**config.mk**
```make
export PLATFORM = asap7
export DESIGN_NAME = multicycle_control
export DESIGN_NICKNAME = d
export VERILOG_FILES = /design/src/rtl/mc_ctrl_pkg.sv /design/src/rtl/mc_wait_counter.sv /design/src/rtl/multicycle_control.sv
export SDC_FILE = /design/constraint.sdc
export NUM_CORES = 1
export LEC_CHECK = 0
export ABC_AREA = 1
export BUFFER_PORTS_ARGS = -buffer_cell BUFx2_ASAP7_75t_R
export CAP_MARGIN = 15
export CORE_MARGIN = 2.5
export CORE_UTILIZATION = 30
export CORNER = TC
export DETAILED_ROUTE_END_ITERATION = 8
export GPL_ROUTABILITY_DRIVEN = 0
export PLACE_DENSITY = 0.58
export SLEW_MARGIN = 20
export SYNTH_ARGS = -nofsm -noshare
export SYNTH_HDL_FRONTEND = slang
export SYNTH_SLANG_ARGS = --single-unit
```
**constraint.sdc**
```tcl
# times in ps, capacitances in fF
create_clock -name clk -period 725 [get_ports clk]
set_input_delay 145 -clock clk [delete_from_list [all_inputs] [get_ports clk]]
set_output_delay 145 -clock clk [all_outputs]
set_load 2 [all_outputs]
```
**src/rtl/mc_ctrl_pkg.sv**
```systemverilog
// Shared encodings for the multicycle MIPS control unit: states, opcodes, selects.
// Latency: n/a (constants, types and one helper function only).
// Backpressure: n/a.
package mc_ctrl_pkg;

    // State codes are visible on the debug port, so their values are fixed.
    typedef enum logic [3:0] {
        RST_S     = 4'd0,
        FETCH     = 4'd1,
        DECODE    = 4'd2,
        MEM_ADDR  = 4'd3,
        MEM_READ  = 4'd4,
        MEM_WB    = 4'd5,
        MEM_WRITE = 4'd6,
        EXECUTE   = 4'd7,
        ALU_WB    = 4'd8,
        BRANCH    = 4'd9,
        JUMP      = 4'd10,
        ADDI_EX   = 4'd11,
        ADDI_WB   = 4'd12
    } ctrlState_t;

    // Opcodes (instruction[31:26])
    localparam logic [5:0] OP_RTYPE = 6'b00_0000;
    localparam logic [5:0] OP_LW    = 6'b10_0011;
    localparam logic [5:0] OP_SW    = 6'b10_1011;
    localparam logic [5:0] OP_BEQ   = 6'b00_0100;
    localparam logic [5:0] OP_ADDI  = 6'b00_1000;
    localparam logic [5:0] OP_J     = 6'b00_0010;

    // lw and sw differ only in bit 3; this bit is held from DECODE to MEM_ADDR.
    localparam int OP_STORE_BIT = 3;

    // ALUOp into the ALU control block
    localparam logic [1:0] ALU_RTYPE = 2'b00;
    localparam logic [1:0] ALU_SUB   = 2'b01;
    localparam logic [1:0] ALU_ADD   = 2'b10;

    // ALU operand B select
    localparam logic [1:0] SRCB_REG   = 2'b00;
    localparam logic [1:0] SRCB_FOUR  = 2'b01;
    localparam logic [1:0] SRCB_IMM   = 2'b10;
    localparam logic [1:0] SRCB_IMMSH = 2'b11;

    // PC source select
    localparam logic [1:0] PCSRC_ALU    = 2'b00;
    localparam logic [1:0] PCSRC_ALUOUT = 2'b01;
    localparam logic [1:0] PCSRC_JUMP   = 2'b10;

    // States that occupy the memory port and therefore stretch to the memory latency.
    function automatic logic isMemState(input ctrlState_t s);
        return (s == FETCH) || (s == MEM_READ) || (s == MEM_WRITE);
    endfunction

endpackage

```
**src/rtl/mc_wait_counter.sv**
```systemverilog
// Memory-wait counter: counts cycles spent in a memory state, flags the last one.
// Latency: last is combinational from the count register; count updates each clock.
// Backpressure: none; clear has priority over enable.
module mc_wait_counter #(
    parameter int LATENCY = 1
) (
    input  logic clk,
    input  logic rst,
    input  logic clear,
    input  logic enable,
    output logic last
);

    localparam int CW = $clog2(LATENCY + 1);
    localparam logic [CW-1:0] LAST_VAL = CW'(LATENCY - 1);

    logic [CW-1:0] count;

    // Count up while enabled; clear returns to zero so every memory state starts fresh.
    always_ff @(posedge clk or posedge rst) begin
        if (rst) begin
            count <= '0;
        end else if (clear) begin
            count <= '0;
        end else if (enable) begin
            count <= count + CW'(1);
        end
    end

    assign last = (count == LAST_VAL);

endmodule

```
**src/rtl/multicycle_control.sv**
```systemverilog
// Multicycle MIPS control FSM: sequences fetch/decode/execute/memory/write-back.
// Latency: Moore outputs from state and wait counter; illegal_op/instr_done in DECODE follow opcode.
// Backpressure: none; memory states simply dwell MEM_LATENCY cycles.
module multicycle_control #(
    parameter int MEM_LATENCY = 1,
    parameter int EXT_ISA     = 1
) (
    input  logic       clk,
    input  logic       rst,
    input  logic [5:0] opcode,
    output logic       PCWrite,
    output logic       PCWriteCond,
    output logic       IorD,
    output logic       MemRead,
    output logic       MemWrite,
    output logic       MemtoReg,
    output logic       IRWrite,
    output logic       ALUSrcA,
    output logic       RegDst,
    output logic       RegWrite,
    output logic [1:0] ALUSrcB,
    output logic [1:0] PCSource,
    output logic [1:0] ALUOp,
    output logic       instr_done,
    output logic       illegal_op,
    output logic [3:0] state
);

    import mc_ctrl_pkg::*;

    ctrlState_t stateQ;
    ctrlState_t nextState;
    logic       storeQ;
    logic       waitLast;
    logic       inMem;
    logic       decodeIllegal;

    assign inMem = isMemState(stateQ);

    // Counter restarts whenever we are outside a memory state or finishing one,
    // so it is always zero on the first cycle of the next memory state.
    mc_wait_counter #(
        .LATENCY(MEM_LATENCY)
    ) uWait (
        .clk   (clk),
        .rst   (rst),
        .clear (!inMem || waitLast),
        .enable(inMem),
        .last  (waitLast)
    );

    // State register; reset abandons any instruction in flight.
    always_ff @(posedge clk or posedge rst) begin
        if (rst) begin
            stateQ <= RST_S;
        end else begin
            stateQ <= nextState;
        end
    end

    // Remember lw vs sw at DECODE so MEM_ADDR does not depend on the live opcode.
    always_ff @(posedge clk or posedge rst) begin
        if (rst) begin
            storeQ <= 1'b0;
        end else if (stateQ == DECODE) begin
            storeQ <= opcode[OP_STORE_BIT];
        end
    end

    // Next-state selection and datapath control decode.
    always_comb begin
        nextState     = FETCH;
        decodeIllegal = 1'b0;
        PCWrite       = 1'b0;
        PCWriteCond   = 1'b0;
        IorD          = 1'b0;
        MemRead       = 1'b0;
        MemWrite      = 1'b0;
        MemtoReg      = 1'b0;
        IRWrite       = 1'b0;
        ALUSrcA       = 1'b0;
        RegDst        = 1'b0;
        RegWrite      = 1'b0;
        ALUSrcB       = SRCB_REG;
        PCSource      = PCSRC_ALU;
        ALUOp         = ALU_RTYPE;
        instr_done    = 1'b0;
        illegal_op    = 1'b0;

        case (stateQ)
            RST_S: begin
                nextState = FETCH;
            end

            FETCH: begin
                // PC+4 is computed every cycle; it and IR are committed only on the last one.
                MemRead  = 1'b1;
                ALUSrcB  = SRCB_FOUR;
                ALUOp    = ALU_ADD;
                PCSource = PCSRC_ALU;
                if (waitLast) begin
                    IRWrite   = 1'b1;
                    PCWrite   = 1'b1;
                    nextState = DECODE;
                end else begin
                    nextState = FETCH;
                end
            end

            DECODE: begin
                // Speculatively compute the branch target while decoding.
                ALUSrcB = SRCB_IMMSH;
                ALUOp   = ALU_ADD;
                case (opcode)
                    OP_RTYPE:     nextState = EXECUTE;
                    OP_LW, OP_SW: nextState = MEM_ADDR;
                    OP_BEQ:       nextState = BRANCH;
                    OP_J: begin
                        if (EXT_ISA != 0) nextState = JUMP;
                        else              decodeIllegal = 1'b1;
                    end
                    OP_ADDI: begin
                        if (EXT_ISA != 0) nextState = ADDI_EX;
                        else              decodeIllegal = 1'b1;
                    end
                    default:      decodeIllegal = 1'b1;
                endcase
                if (decodeIllegal) begin
                    nextState  = FETCH;
                    illegal_op = 1'b1;
                    instr_done = 1'b1;
                end
            end

            MEM_ADDR: begin
                ALUSrcA   = 1'b1;
                ALUSrcB   = SRCB_IMM;
                ALUOp     = ALU_ADD;
                nextState = storeQ ? MEM_WRITE : MEM_READ;
            end

            MEM_READ: begin
                MemRead   = 1'b1;
                IorD      = 1'b1;
                nextState = waitLast ? MEM_WB : MEM_READ;
            end

            MEM_WB: begin
                RegWrite   = 1'b1;
                MemtoReg   = 1'b1;
                instr_done = 1'b1;
                nextState  = FETCH;
            end

            MEM_WRITE: begin
                MemWrite = 1'b1;
                IorD     = 1'b1;
                if (waitLast) begin
                    instr_done = 1'b1;
                    nextState  = FETCH;
                end else begin
                    nextState = MEM_WRITE;
                end
            end

            EXECUTE: begin
                ALUSrcA   = 1'b1;
                ALUSrcB   = SRCB_REG;
                ALUOp     = ALU_RTYPE;
                nextState = ALU_WB;
            end

            ALU_WB: begin
                RegDst     = 1'b1;
                RegWrite   = 1'b1;
                instr_done = 1'b1;
                nextState  = FETCH;
            end

            BRANCH: begin
                ALUSrcA     = 1'b1;
                ALUSrcB     = SRCB_REG;
                ALUOp       = ALU_SUB;
                PCWriteCond = 1'b1;
                PCSource    = PCSRC_ALUOUT;
                instr_done  = 1'b1;
                nextState   = FETCH;
            end

            JUMP: begin
                PCWrite    = 1'b1;
                PCSource   = PCSRC_JUMP;
                instr_done = 1'b1;
                nextState  = FETCH;
            end

            ADDI_EX: begin
                ALUSrcA   = 1'b1;
                ALUSrcB   = SRCB_IMM;
                ALUOp     = ALU_ADD;
                nextState = ADDI_WB;
            end

            ADDI_WB: begin
                RegWrite   = 1'b1;
                instr_done = 1'b1;
                nextState  = FETCH;
            end

            // Unused codes recover to FETCH with all controls inactive.
            default: begin
                nextState = FETCH;
            end
        endcase
    end

    assign state = stateQ;

endmodule

```
==> results of run 1 <==
==> worst register-to-register path, stage delays in order, from the launching register on <==
cell and delay (ps):
DFFASRHQNx1 90, NAND2x2 44, NOR2x2 34, NOR2x1 17
AO21x1 18
==> per-layer routing <==
layer | up-vias | part of all wire
M1 | 310 | -
M2 | 364 | 0.38
M3 | 40 | 0.43
M4 | 10 | 0.14
M5 | 0 | 0.040
M6 | 0 | 0
M7 | - | 0
==> through the flow <==
stage | utilization | setup slack, ps | total power, mW | hold slack, ps
detailed placement | 0.425 | 290 | 0.0983 | 79.2
global placement | 0.425 | 292 | 0.0984 | 78.2
finish | 0.434 | 293 | 0.105 | 79.4
CTS | 0.434 | 290 | 0.107 | 79.3
floorplan | - | 342 | 0.0781 | 74.6
global route | 0.434 | 284 | 0.111 | 80.8
==> state kept, by name, summed over array words and instances, names as in the netlist <==
signal  cells
state       4
storeQ      1
==> report_power, final <==
part / leakage (nW) / internal (mW) / switching [mW] / total (mW)
combinational: 9.28 / 0.0322 / 0.0443 / 0.0765
clock: 0.273 / 0.00551 / 0.00323 / 0.00874
sequential: 0.820 / 0.0123 / 0.00714 / 0.0194
==> cells by family (layout without fill, tap and decap cells) <==
kind of cell    after synthesis  after routing  share of synthesized area
compound gates               14             14                      0.150
buf+inv                      17             47                      0.114
flops                         5              5                      0.193
simple gates                 43             43                      0.523
other cells                   1              5                    0.00444
xor+xnor                      1              1                     0.0163
==> cell usage after synthesis, types with 2 or more instances <==
cell type / number
INVx4: 2
OAI21x1: 4
AND2x2: 2
AO21x1: 5
INVx2: 3
AOI21x1: 2
NOR2x1: 10
INVx1: 7
NAND2x2: 7
BUFx2: 2
NOR2x2: 7
OR3x1: 2
NAND2x1: 8
NAND3x1: 4
DFFASRHQNx1: 5
==> final cells by class <==
class / count / share of cell area
well taps: 40 / 0.0877
inverters: 14 / 0.0625
flip-flops and latches: 5 / 0.143
multi-input cells: 58 / 0.510
tie cells: 5 / 0.0164
repair buffers: 29 / 0.159
clock buffers: 4 / 0.0219
==> worst min-delay path by stage <==
| stage | start | endpoint | slack (ps) | cells after the start |
|---|---|---|---|---|
| final | storeQ$_DFFE_PP0P_ | storeQ$_DFFE_PP0P_ | 79 | 2 |
| after global routing | storeQ$_DFFE_PP0P_ | storeQ$_DFFE_PP0P_ | 81 | 2 |
| after CTS | storeQ$_DFFE_PP0P_ | storeQ$_DFFE_PP0P_ | 79 | 2 |
| after detailed placement | storeQ$_DFFE_PP0P_ | storeQ$_DFFE_PP0P_ | 79 | 2 |
| after global placement | storeQ$_DFFE_PP0P_ | storeQ$_DFFE_PP0P_ | 78 | 2 |
| after floorplan | storeQ$_DFFE_PP0P_ | storeQ$_DFFE_PP0P_ | 75 | 2 |
==> results by group, run 1 <==
Layout
  • Final Instance Area: 13.3 um^2
  • Commonest non-fill, non-tap cells in the layout: BUFx2 (33), NOR2x1 (10), NAND2x1 (8)
  • Multi-input gate area: 6.78 um^2
  • Most common cell after layout, fill and taps aside: BUFx2
  • Area Overhead vs Synth: 35.1%
  • Non-filler cells, final: 155
  • Filler cell count: 174
  • N_diodes: 0
  • Nets: 124
  • Register Area: around 1.9 um^2
  • Share of cells above drive strength 1: 0.530

GRT
  • Largest net degree at the start of global routing: 8
  • Vias in the first global route: 731
  • M3 Use GR: 0.0443
  • Grt total ovfl: 0
  • Global routing M2 resource utilization: 0.0459
  • Total track usage: 0.0239
  • GR Util M4: 0.0175
  • First-pass GRT wire length: about 350 um
  • Gr busiest metal: M2

Yosys
  • Seq cells post-synth: 5
  • Area of the mapped netlist: between 9 and 10 um^2
  • Top FF cell, synth: DFFASRHQNx1
  • Count of cell types in the netlist: 26
  • Syn Inst Count: 81
  • Ranking of synthesized cells by area: DFFASRHQNx1 (19%), NAND2x2 (10%), NOR2x2 (10%), NOR2x1 (8.9%), NAND2x1 (7.1%)
  • Ys Warns: 1
  • Async S/R FF share, synth: 1.00
  • Mean Syn Cell Area: 0.121 um^2
  • Sequential area share after synthesis: 0.193
  • Synth top area share: 0.193
  • Largest area contributor in the netlist: DFFASRHQNx1

Place
  • Port bufs: 29
  • Cell Area, Placed: 13.0 um^2
  • Placed insts: 151
  • Hpwl dp: 213 um

Timing
  • Sum Neg Setup Slack: 0 ps
  • Min Tclk post-route: 432 ps
  • Relative slew slack: 0.730
  • FMAX: roughly 2300 MHz
  • Final Hold Vio Count: 0
  • Final slew viol count: 0
  • Worst slew pin tran: around 87 ps
  • Unrepaired setup endpoints after global routing: false
  • Final number of setup-violating endpoints: 0
  • Final Cycle Share: 0.596
  • Final setup skew: 1.46 ps

Floorplanning
  • Die height: 10.7 um
  • Full die area: 115 um^2
  • Core Rows: 20
  • Ports: 30
  • Core area: between 30 and 40 um^2
  • Die width: roughly 11 um
  • Initial Util: 0.321

Critical path
  • Critical path origin: opcode[2]
  • CP max stage delay: 29 ps
  • Stages on worst setup path: 6
  • Crit path DAT: 287 ps
  • CP Launch Type: primary input
  • Crit. End Element: output port
  • CP max-delay cell: NAND3x1
  • Worst Setup EP: instr_done
  • Worst path buffer plus inverter count: 2
  • WP data required: roughly 580 ps
  • Reg-to-Reg End: storeQ$_DFFE_PP0P_
  • Worst path cell trace: BUFx2 > NOR2x1 > NAND3x1 > OAI21x1 > OAI21x1 > BUFx2
  • FF-to-FF Start: state[2]$_DFF_PP0_
  • CP Max Fanout: 4
  • R2R depth: 4
  • Setup Crit Path Kind: in -> out
  • R2r setup slk: 505 ps
  • Crit-path leading delay family: simple AND/OR/NAND/NOR gates

Clock tree
  • H-tree levels: 1
  • Clk sinks: 5
  • CTS Buf Count: 3
  • Setup Buffers After CTS: 0
  • Root Driver: BUFx2
  • Worst-Skew Late Latency: about 35 ps
  • Clock-pin slew on the worst setup and hold paths: 12 ps
  • CTS Hold Bufs: 0
  • PostCTS Resize Cnt: 0
  • Clock tree buffer depth: 2
  • CTS tree: done

Detailed routing
  • Via/cell ratio: 4.67
  • Wire length on M4: 32 um
  • M3 WL: 96 um
  • Avg WL per Cell: 1.44 um
  • Drt pass-1 iters: 1
  • Via count: 724
  • DRC Markers: 0
  • Iteration-0 DRC Markers: 0
  • Final ANT Viol Nets: 0
  • Final wirelength: ~220 um
  • M2 wire length: 85 um

Run status
  • Outcome: finished, final reports clean

Power
  • Leakage: 10.4 nW
  • Peak VDD IR: around 0.003 V
  • Cell Pwr Density: 7870 nW/um^2

Min path
  • HP Class: reg -> reg

Job
  • Max Cap Viol: 0
No activity file was read; power rests on OpenSTA's default activity.
==> run 2, diff against run 1 <==
--- a/config.mk
+++ b/config.mk
@@ -13,7 +13,7 @@
 export CORNER = TC
 export DETAILED_ROUTE_END_ITERATION = 8
 export GPL_ROUTABILITY_DRIVEN = 0
-export PLACE_DENSITY = 0.58
+export PLACE_DENSITY = 0.6
 export SLEW_MARGIN = 20
 export SYNTH_ARGS = -nofsm -noshare
 export SYNTH_HDL_FRONTEND = slang
==> constraint.sdc (replaced) <==
# times in ps, capacitances in fF
create_clock -name clk -period 390 [get_ports clk]
set_input_delay 78 -clock clk [delete_from_list [all_inputs] [get_ports clk]]
set_output_delay 78 -clock clk [all_outputs]
set_load 2 [all_outputs]
==> results by group, run 2 (synthesized netlist as in run 1, its figures left out) <==
Critical path
  • Worst path cell trace: NAND2x2 > NOR2x2 > NAND3x2 > NOR2x2 > BUFx2
  • FF-to-FF Start: state[2]$_DFF_PP0_
  • Cell mode on critical path: NOR2x2
  • WP data required: 312 ps (-268 ps)
  • R2R depth: 4 (unchanged)
  • Reg-to-Reg End: storeQ$_DFFE_PP0P_
  • Setup Crit Path Kind: reg -> out
  • Crit path DAT: 269 ps (-18 ps)
  • Crit. End Element: output port
  • R2r setup slk: 171 ps (-333 ps)
  • CP max stage delay: 90 ps (+61 ps)
  • CP Launch Type: flop
  • CP Max Fanout: 7 (+3)
  • CP max-delay cell: DFFASRHQNx1

GRT
  • Vias in the first global route: 735 (+0.55%)
  • Total track usage: 0.0250 (+0.00110)
  • Grt total ovfl: 0 (unchanged)
  • First-pass GRT wire length: 360 um (+2.3%)
  • Largest net degree at the start of global routing: 8 (unchanged)

Timing
  • Worst slew pin tran: 85.0 ps (-1.56 ps)
  • Relative slew slack: 0.734 (+0.00488)
  • Final number of setup-violating endpoints: 0 (unchanged)
  • Unrepaired setup endpoints after global routing: false
  • Final setup skew: 1.62 ps (+0.163 ps)
  • FMAX: ~2900 MHz
  • Final slew viol count: 0 (unchanged)
  • Final Hold Vio Count: 0 (unchanged)
  • Min Tclk post-route: 347 ps
  • Sum Neg Setup Slack: 0 ps (unchanged)
  • Final Cycle Share: 0.891

Detailed routing
  • Final wirelength: 226 um (+1.3%)
  • Final ANT Viol Nets: 0 (unchanged)
  • DRC Markers: 0 (unchanged)
  • Via count: 703 (-2.9%)
  • Drt pass-1 iters: 2 (+1)
  • Via/cell ratio: 4.54 (-2.9%)
  • Avg WL per Cell: 1.46 um (+1.3%)
  • Iteration-0 DRC Markers: 1 (+1)

Clock tree
  • CTS tree: done
  • Setup Buffers After CTS: 0 (unchanged)
  • Worst-Skew Late Latency: 35 ps (about the same)
  • H-tree levels: 1 (unchanged)
  • CTS Hold Bufs: 0 (unchanged)
  • Clock-pin slew on the worst setup and hold paths: 12 ps (about the same)
  • CTS Buf Count: 3 (unchanged)
  • PostCTS Resize Cnt: 0 (unchanged)
  • Root Driver: BUFx2
  • Clk sinks: 5 (unchanged)
  • Clock tree buffer depth: 2 (unchanged)

Power
  • Cell Pwr Density: 14700 nW/um^2 (+86%)
  • Sequential Power Share: 0.186 (about the same)
  • Leakage: 10.4 nW (unchanged)
  • Peak VDD IR: 0.00667 V (+120%)
  • Internal power: 93.0 uW (+86%)
  • Comb pwr share: 0.732 (about the same)
  • Clock share of power: 0.082 (about the same)
  • Switching Power: 102 uW (+86%)
  • Net Sw Frac: 0.523 (+0.000796)

Place
  • Hpwl dp: 219 um (+2.8%)
  • Port bufs: 29 (unchanged)
  • Placed insts: 151 (unchanged)
  • Cell Area, Placed: 13.0 um^2 (unchanged)

Floorplanning
  • Die width: 10.7 um (unchanged)
  • Ports: 30 (unchanged)
  • Full die area: 115 um^2 (unchanged)
  • Initial Util: 0.321 (unchanged)
  • Core area: 30.6 um^2 (unchanged)
  • Die height: 10.7 um (unchanged)
  • Core Rows: 20 (unchanged)

Layout
  • N_diodes: 0 (unchanged)
  • Final Instance Area: 13.3 um^2 (unchanged)
  • Commonest non-fill, non-tap cells in the layout: BUFx2 (33), NOR2x1 (10), NAND2x1 (8)
  • Most common cell after layout, fill and taps aside: BUFx2
  • Non-filler cells, final: 155 (unchanged)
  • Multi-input gate area: 6.78 um^2 (unchanged)
  • Share of cells above drive strength 1: 0.530 (unchanged)
  • Filler cell count: 184 (+5.7%)
  • Register Area: 1.90 um^2 (unchanged)
  • Area Overhead vs Synth: 35.1% (unchanged)
  • Max reg flops: 4 (unchanged)
  • Nets: 124 (unchanged)

Run status
  • Outcome: finished, final reports clean

Job
  • Max Cap Viol: 0 (unchanged)

Min path
  • HP Class: in -> async
==> run 2: power by group through the flow <==
stage          logic, mW  registers [mW]  clock network (mW)
6_report           0.143          0.0361              0.0160
5_1_grt            0.151          0.0367              0.0173
4_1_cts            0.147          0.0362              0.0164
3_5_place_dp       0.146          0.0365                   0
3_3_place_gp       0.146          0.0363                   0
2_1_floorplan      0.114          0.0314                   0
==> run 2: routing by layer <==
layer | up-vias | global-route usage | wire (um)
M7 | - | 0 | 0
M6 | 0 | 0 | 0
M5 | 0 | 0.0126 | 11
M4 | 12 | 0.0157 | 28
M3 | 34 | 0.0473 | 100
M2 | 348 | 0.0474 | 85
M1 | 309 | - | -
==> run 2: per-stage QoR <==
step	util	worst slack, ps	hold WS [ps]	power (mW)
final	0.434	42.5	48.9	0.195
after global routing	0.434	32.4	48.7	0.205
after CTS	0.434	41.0	48.8	0.199
after detailed placement	0.425	80.9	78.9	0.183
after global placement	0.425	83.8	79.8	0.182
after floorplan	-	108	67.5	0.145
==> run 2: how the worst max path moves through the flow <==
stage	slack (ps)	depth (start not counted)	from	to
detailed placement	81	5	state[2]$_DFF_PP0_	illegal_op
global route	32	5	state[0]$_DFF_PP0_	instr_done
global placement	84	5	state[0]$_DFF_PP0_	illegal_op
floorplan	108	4	state[2]$_DFF_PP0_	instr_done
CTS	41	5	state[2]$_DFF_PP0_	illegal_op
finish	43	5	state[2]$_DFF_PP0_	illegal_op
==> run 2: critical path, delay by kind of cell, from the launching register on <==
kind          cells  cell delay, ps
flops             1              90
buf+inv           1              24
simple gates      4             119
==> run 2: final cells by class <==
cell class / instances / share of cell area
clock buffer: 4 / 0.0219
timing repair buffer: 29 / 0.159
sequential: 5 / 0.143
tie: 5 / 0.0164
multi-input combinational: 58 / 0.510
tap: 40 / 0.0877
inverter: 14 / 0.0625
==> run 3, diff against run 2 <==
--- a/config.mk
+++ b/config.mk
@@ -13,7 +13,7 @@
 export CORNER = TC
 export DETAILED_ROUTE_END_ITERATION = 8
 export GPL_ROUTABILITY_DRIVEN = 0
-export PLACE_DENSITY = 0.6
+export PLACE_DENSITY = 0.58
 export SLEW_MARGIN = 20
 export SYNTH_ARGS = -nofsm -noshare
 export SYNTH_HDL_FRONTEND = slang
==> constraint.sdc (replaced) <==
# times in ps, capacitances in fF
create_clock -name clk -period 360 [get_ports clk]
set_input_delay 72 -clock clk [delete_from_list [all_inputs] [get_ports clk]]
set_output_delay 72 -clock clk [all_outputs]
set_load 2 [all_outputs]
==> results by group, run 3 (synthesized netlist as in run 1, its figures left out) <==
Run status
  • Outcome: finished, final reports clean

Critical path
  • CP Max Fanout: 7 (unchanged)
  • CP Launch Type: flop
  • Crit-path leading delay family: simple AND/OR/NAND/NOR gates
  • Worst path buffer plus inverter count: 1 (unchanged)
  • CP max-delay cell: DFFASRHQNx1
  • WP data required: 288 ps (-24 ps)
  • Cell mode on critical path: NOR2x2
  • Crit path DAT: 269 ps (about the same)
  • Crit. End Element: output port
  • Setup Crit Path Kind: reg -> out
  • Worst path cell trace: NAND2x2 > NOR2x2 > NAND3x2 > NOR2x2 > BUFx2
  • CP max stage delay: 90 ps (about the same)

Detailed routing
  • Avg WL per Cell: 1.46 um (+0.44%)
  • Final wirelength: 227 um (+0.44%)
  • Drt pass-1 iters: 1 (-1)
  • Via/cell ratio: 4.57 (+0.71%)
  • Final ANT Viol Nets: 0 (unchanged)
  • Iteration-0 DRC Markers: 0 (-1)
  • Via count: 708 (+0.71%)
  • DRC Markers: 0 (unchanged)

Power
  • Peak VDD IR: 0.00648 V (-2.8%)
  • Net Sw Frac: 0.522 (about the same)
  • Sequential Power Share: 0.185 (about the same)
  • Clock share of power: 0.083 (about the same)
  • Switching Power: 110 uW (+8.2%)
  • Leakage: 10.4 nW (unchanged)
  • Comb pwr share: 0.732 (about the same)
  • Internal power: 101 uW (+8.3%)
  • Cell Pwr Density: 15900 nW/um^2 (+8.2%)
  • Final Power: 211 uW (+8.2%)

Clock tree
  • CTS Buf Count: 3 (unchanged)
  • CTS tree: done
  • Clk sinks: 5 (unchanged)
  • H-tree levels: 1 (unchanged)
  • Setup Buffers After CTS: 0 (unchanged)
  • Root Driver: BUFx2
  • Clock-pin slew on the worst setup and hold paths: 12 ps (about the same)
  • Clock tree buffer depth: 2 (unchanged)
  • CTS Hold Bufs: 0 (unchanged)
  • Worst-Skew Late Latency: 35 ps (about the same)
  • PostCTS Resize Cnt: 0 (unchanged)

Timing
  • Relative slew slack: 0.733 (-0.00103)
  • Final slew viol count: 0 (unchanged)
  • Final setup skew: 1.56 ps (-0.0602 ps)
  • Final number of setup-violating endpoints: 0 (unchanged)
  • Worst slew pin tran: 85.3 ps (+0.329 ps)
  • Final Cycle Share: 0.947
  • Min Tclk post-route: 341 ps
  • FMAX: 2930 MHz
  • Final Hold Vio Count: 0 (unchanged)
  • Sum Neg Setup Slack: 0 ps (unchanged)
  • Final hold slack: 42.4 ps (-6.44 ps)
  • Worst setup margin: 18.9 ps (-23.6 ps)
  • Unrepaired setup endpoints after global routing: false

Job
  • Max Cap Viol: 0 (unchanged)

Layout
  • Non-filler cells, final: 155 (unchanged)
  • Layout Utilization: 0.434 (unchanged)
  • Register Area: 1.90 um^2 (unchanged)
  • Final Instance Area: 13.3 um^2 (unchanged)
  • N_diodes: 0 (unchanged)
  • Most common cell after layout, fill and taps aside: BUFx2
  • Share of cells above drive strength 1: 0.530 (unchanged)
  • Multi-input gate area: 6.78 um^2 (unchanged)
  • Commonest non-fill, non-tap cells in the layout: BUFx2 (33), NOR2x1 (10), NAND2x1 (8)
  • Filler cell count: 180 (-2.2%)
  • Max reg flops: 4 (unchanged)
  • Nets: 124 (unchanged)
  • Area Overhead vs Synth: 35.1% (unchanged)

GRT
  • Total track usage: 0.0252 (+0.000186)
  • Grt total ovfl: 0 (unchanged)
  • Largest net degree at the start of global routing: 8 (unchanged)
  • Vias in the first global route: 740 (+0.68%)
  • First-pass GRT wire length: 369 um (+2.5%)

Floorplanning
  • Full die area: 115 um^2 (unchanged)
  • Core area: 30.6 um^2 (unchanged)
  • Die height: 10.7 um (unchanged)
  • Ports: 30 (unchanged)
  • Initial Util: 0.321 (unchanged)
  • Core Rows: 20 (unchanged)
  • Die width: 10.7 um (unchanged)

Place
  • Hpwl dp: 218 um (-0.37%)
  • Placed insts: 151 (unchanged)
  • Worst slack, placed: 56.3 ps (-24.6 ps)
  • Cell Area, Placed: 13.0 um^2 (unchanged)
  • Port bufs: 29 (unchanged)

Min path
  • HP Class: in -> async
## run 3: cell counts in the layout (fill, tap and decap cells not counted)
No cell type changed its count.
## run 3: final timing paths
| path | startpoint | to | slack, ps | cells after the start |
|---|---|---|---|---|
| setup / recovery | state[2]$_DFF_PP0_ | illegal_op | 19 | 5 |
| hold / removal | rst | state[1]$_DFF_PP0_ | 42 | 2 |
| setup reg to reg | state[2]$_DFF_PP0_ | storeQ$_DFFE_PP0P_ | 142 | 4 |
| hold reg to reg | storeQ$_DFFE_PP0P_ | storeQ$_DFFE_PP0P_ | 79 | 2 |
| max in group asynchronous | rst | storeQ$_DFFE_PP0P_ | 306 | 2 |
| min in group clk | opcode[3] | storeQ$_DFFE_PP0P_ | 66 | 2 |
## run 3: routing by layer
layer  wire length [um]  vias up  track usage
M6                    0        0            0
M7                    0        -            0
M3                  101       34       0.0473
M2                   81      355       0.0468
M1                    -      309            -
M4                   34       10       0.0193
M5                   10        0       0.0108
## run 3: power by group through the flow
| stage | Combinational [mW] | Clock [mW] | Sequential, mW |
|---|---|---|---|
| finish | 0.154 | 0.0175 | 0.0390 |
| global route | 0.165 | 0.0186 | 0.0399 |
| CTS | 0.159 | 0.0177 | 0.0392 |
| detailed placement | 0.158 | 0 | 0.0395 |
| global placement | 0.158 | 0 | 0.0393 |
| floorplan | 0.123 | 0 | 0.0340 |
## run 3: final cells by class
type                            count  share of cell area
Timing Repair Buffer               29               0.159
Multi-Input combinational cell     58               0.510
Tie cell                            5              0.0164
Clock buffer                        4              0.0219
Tap cell                           40              0.0877
Sequential cell                     5               0.143
Inverter                           14              0.0625
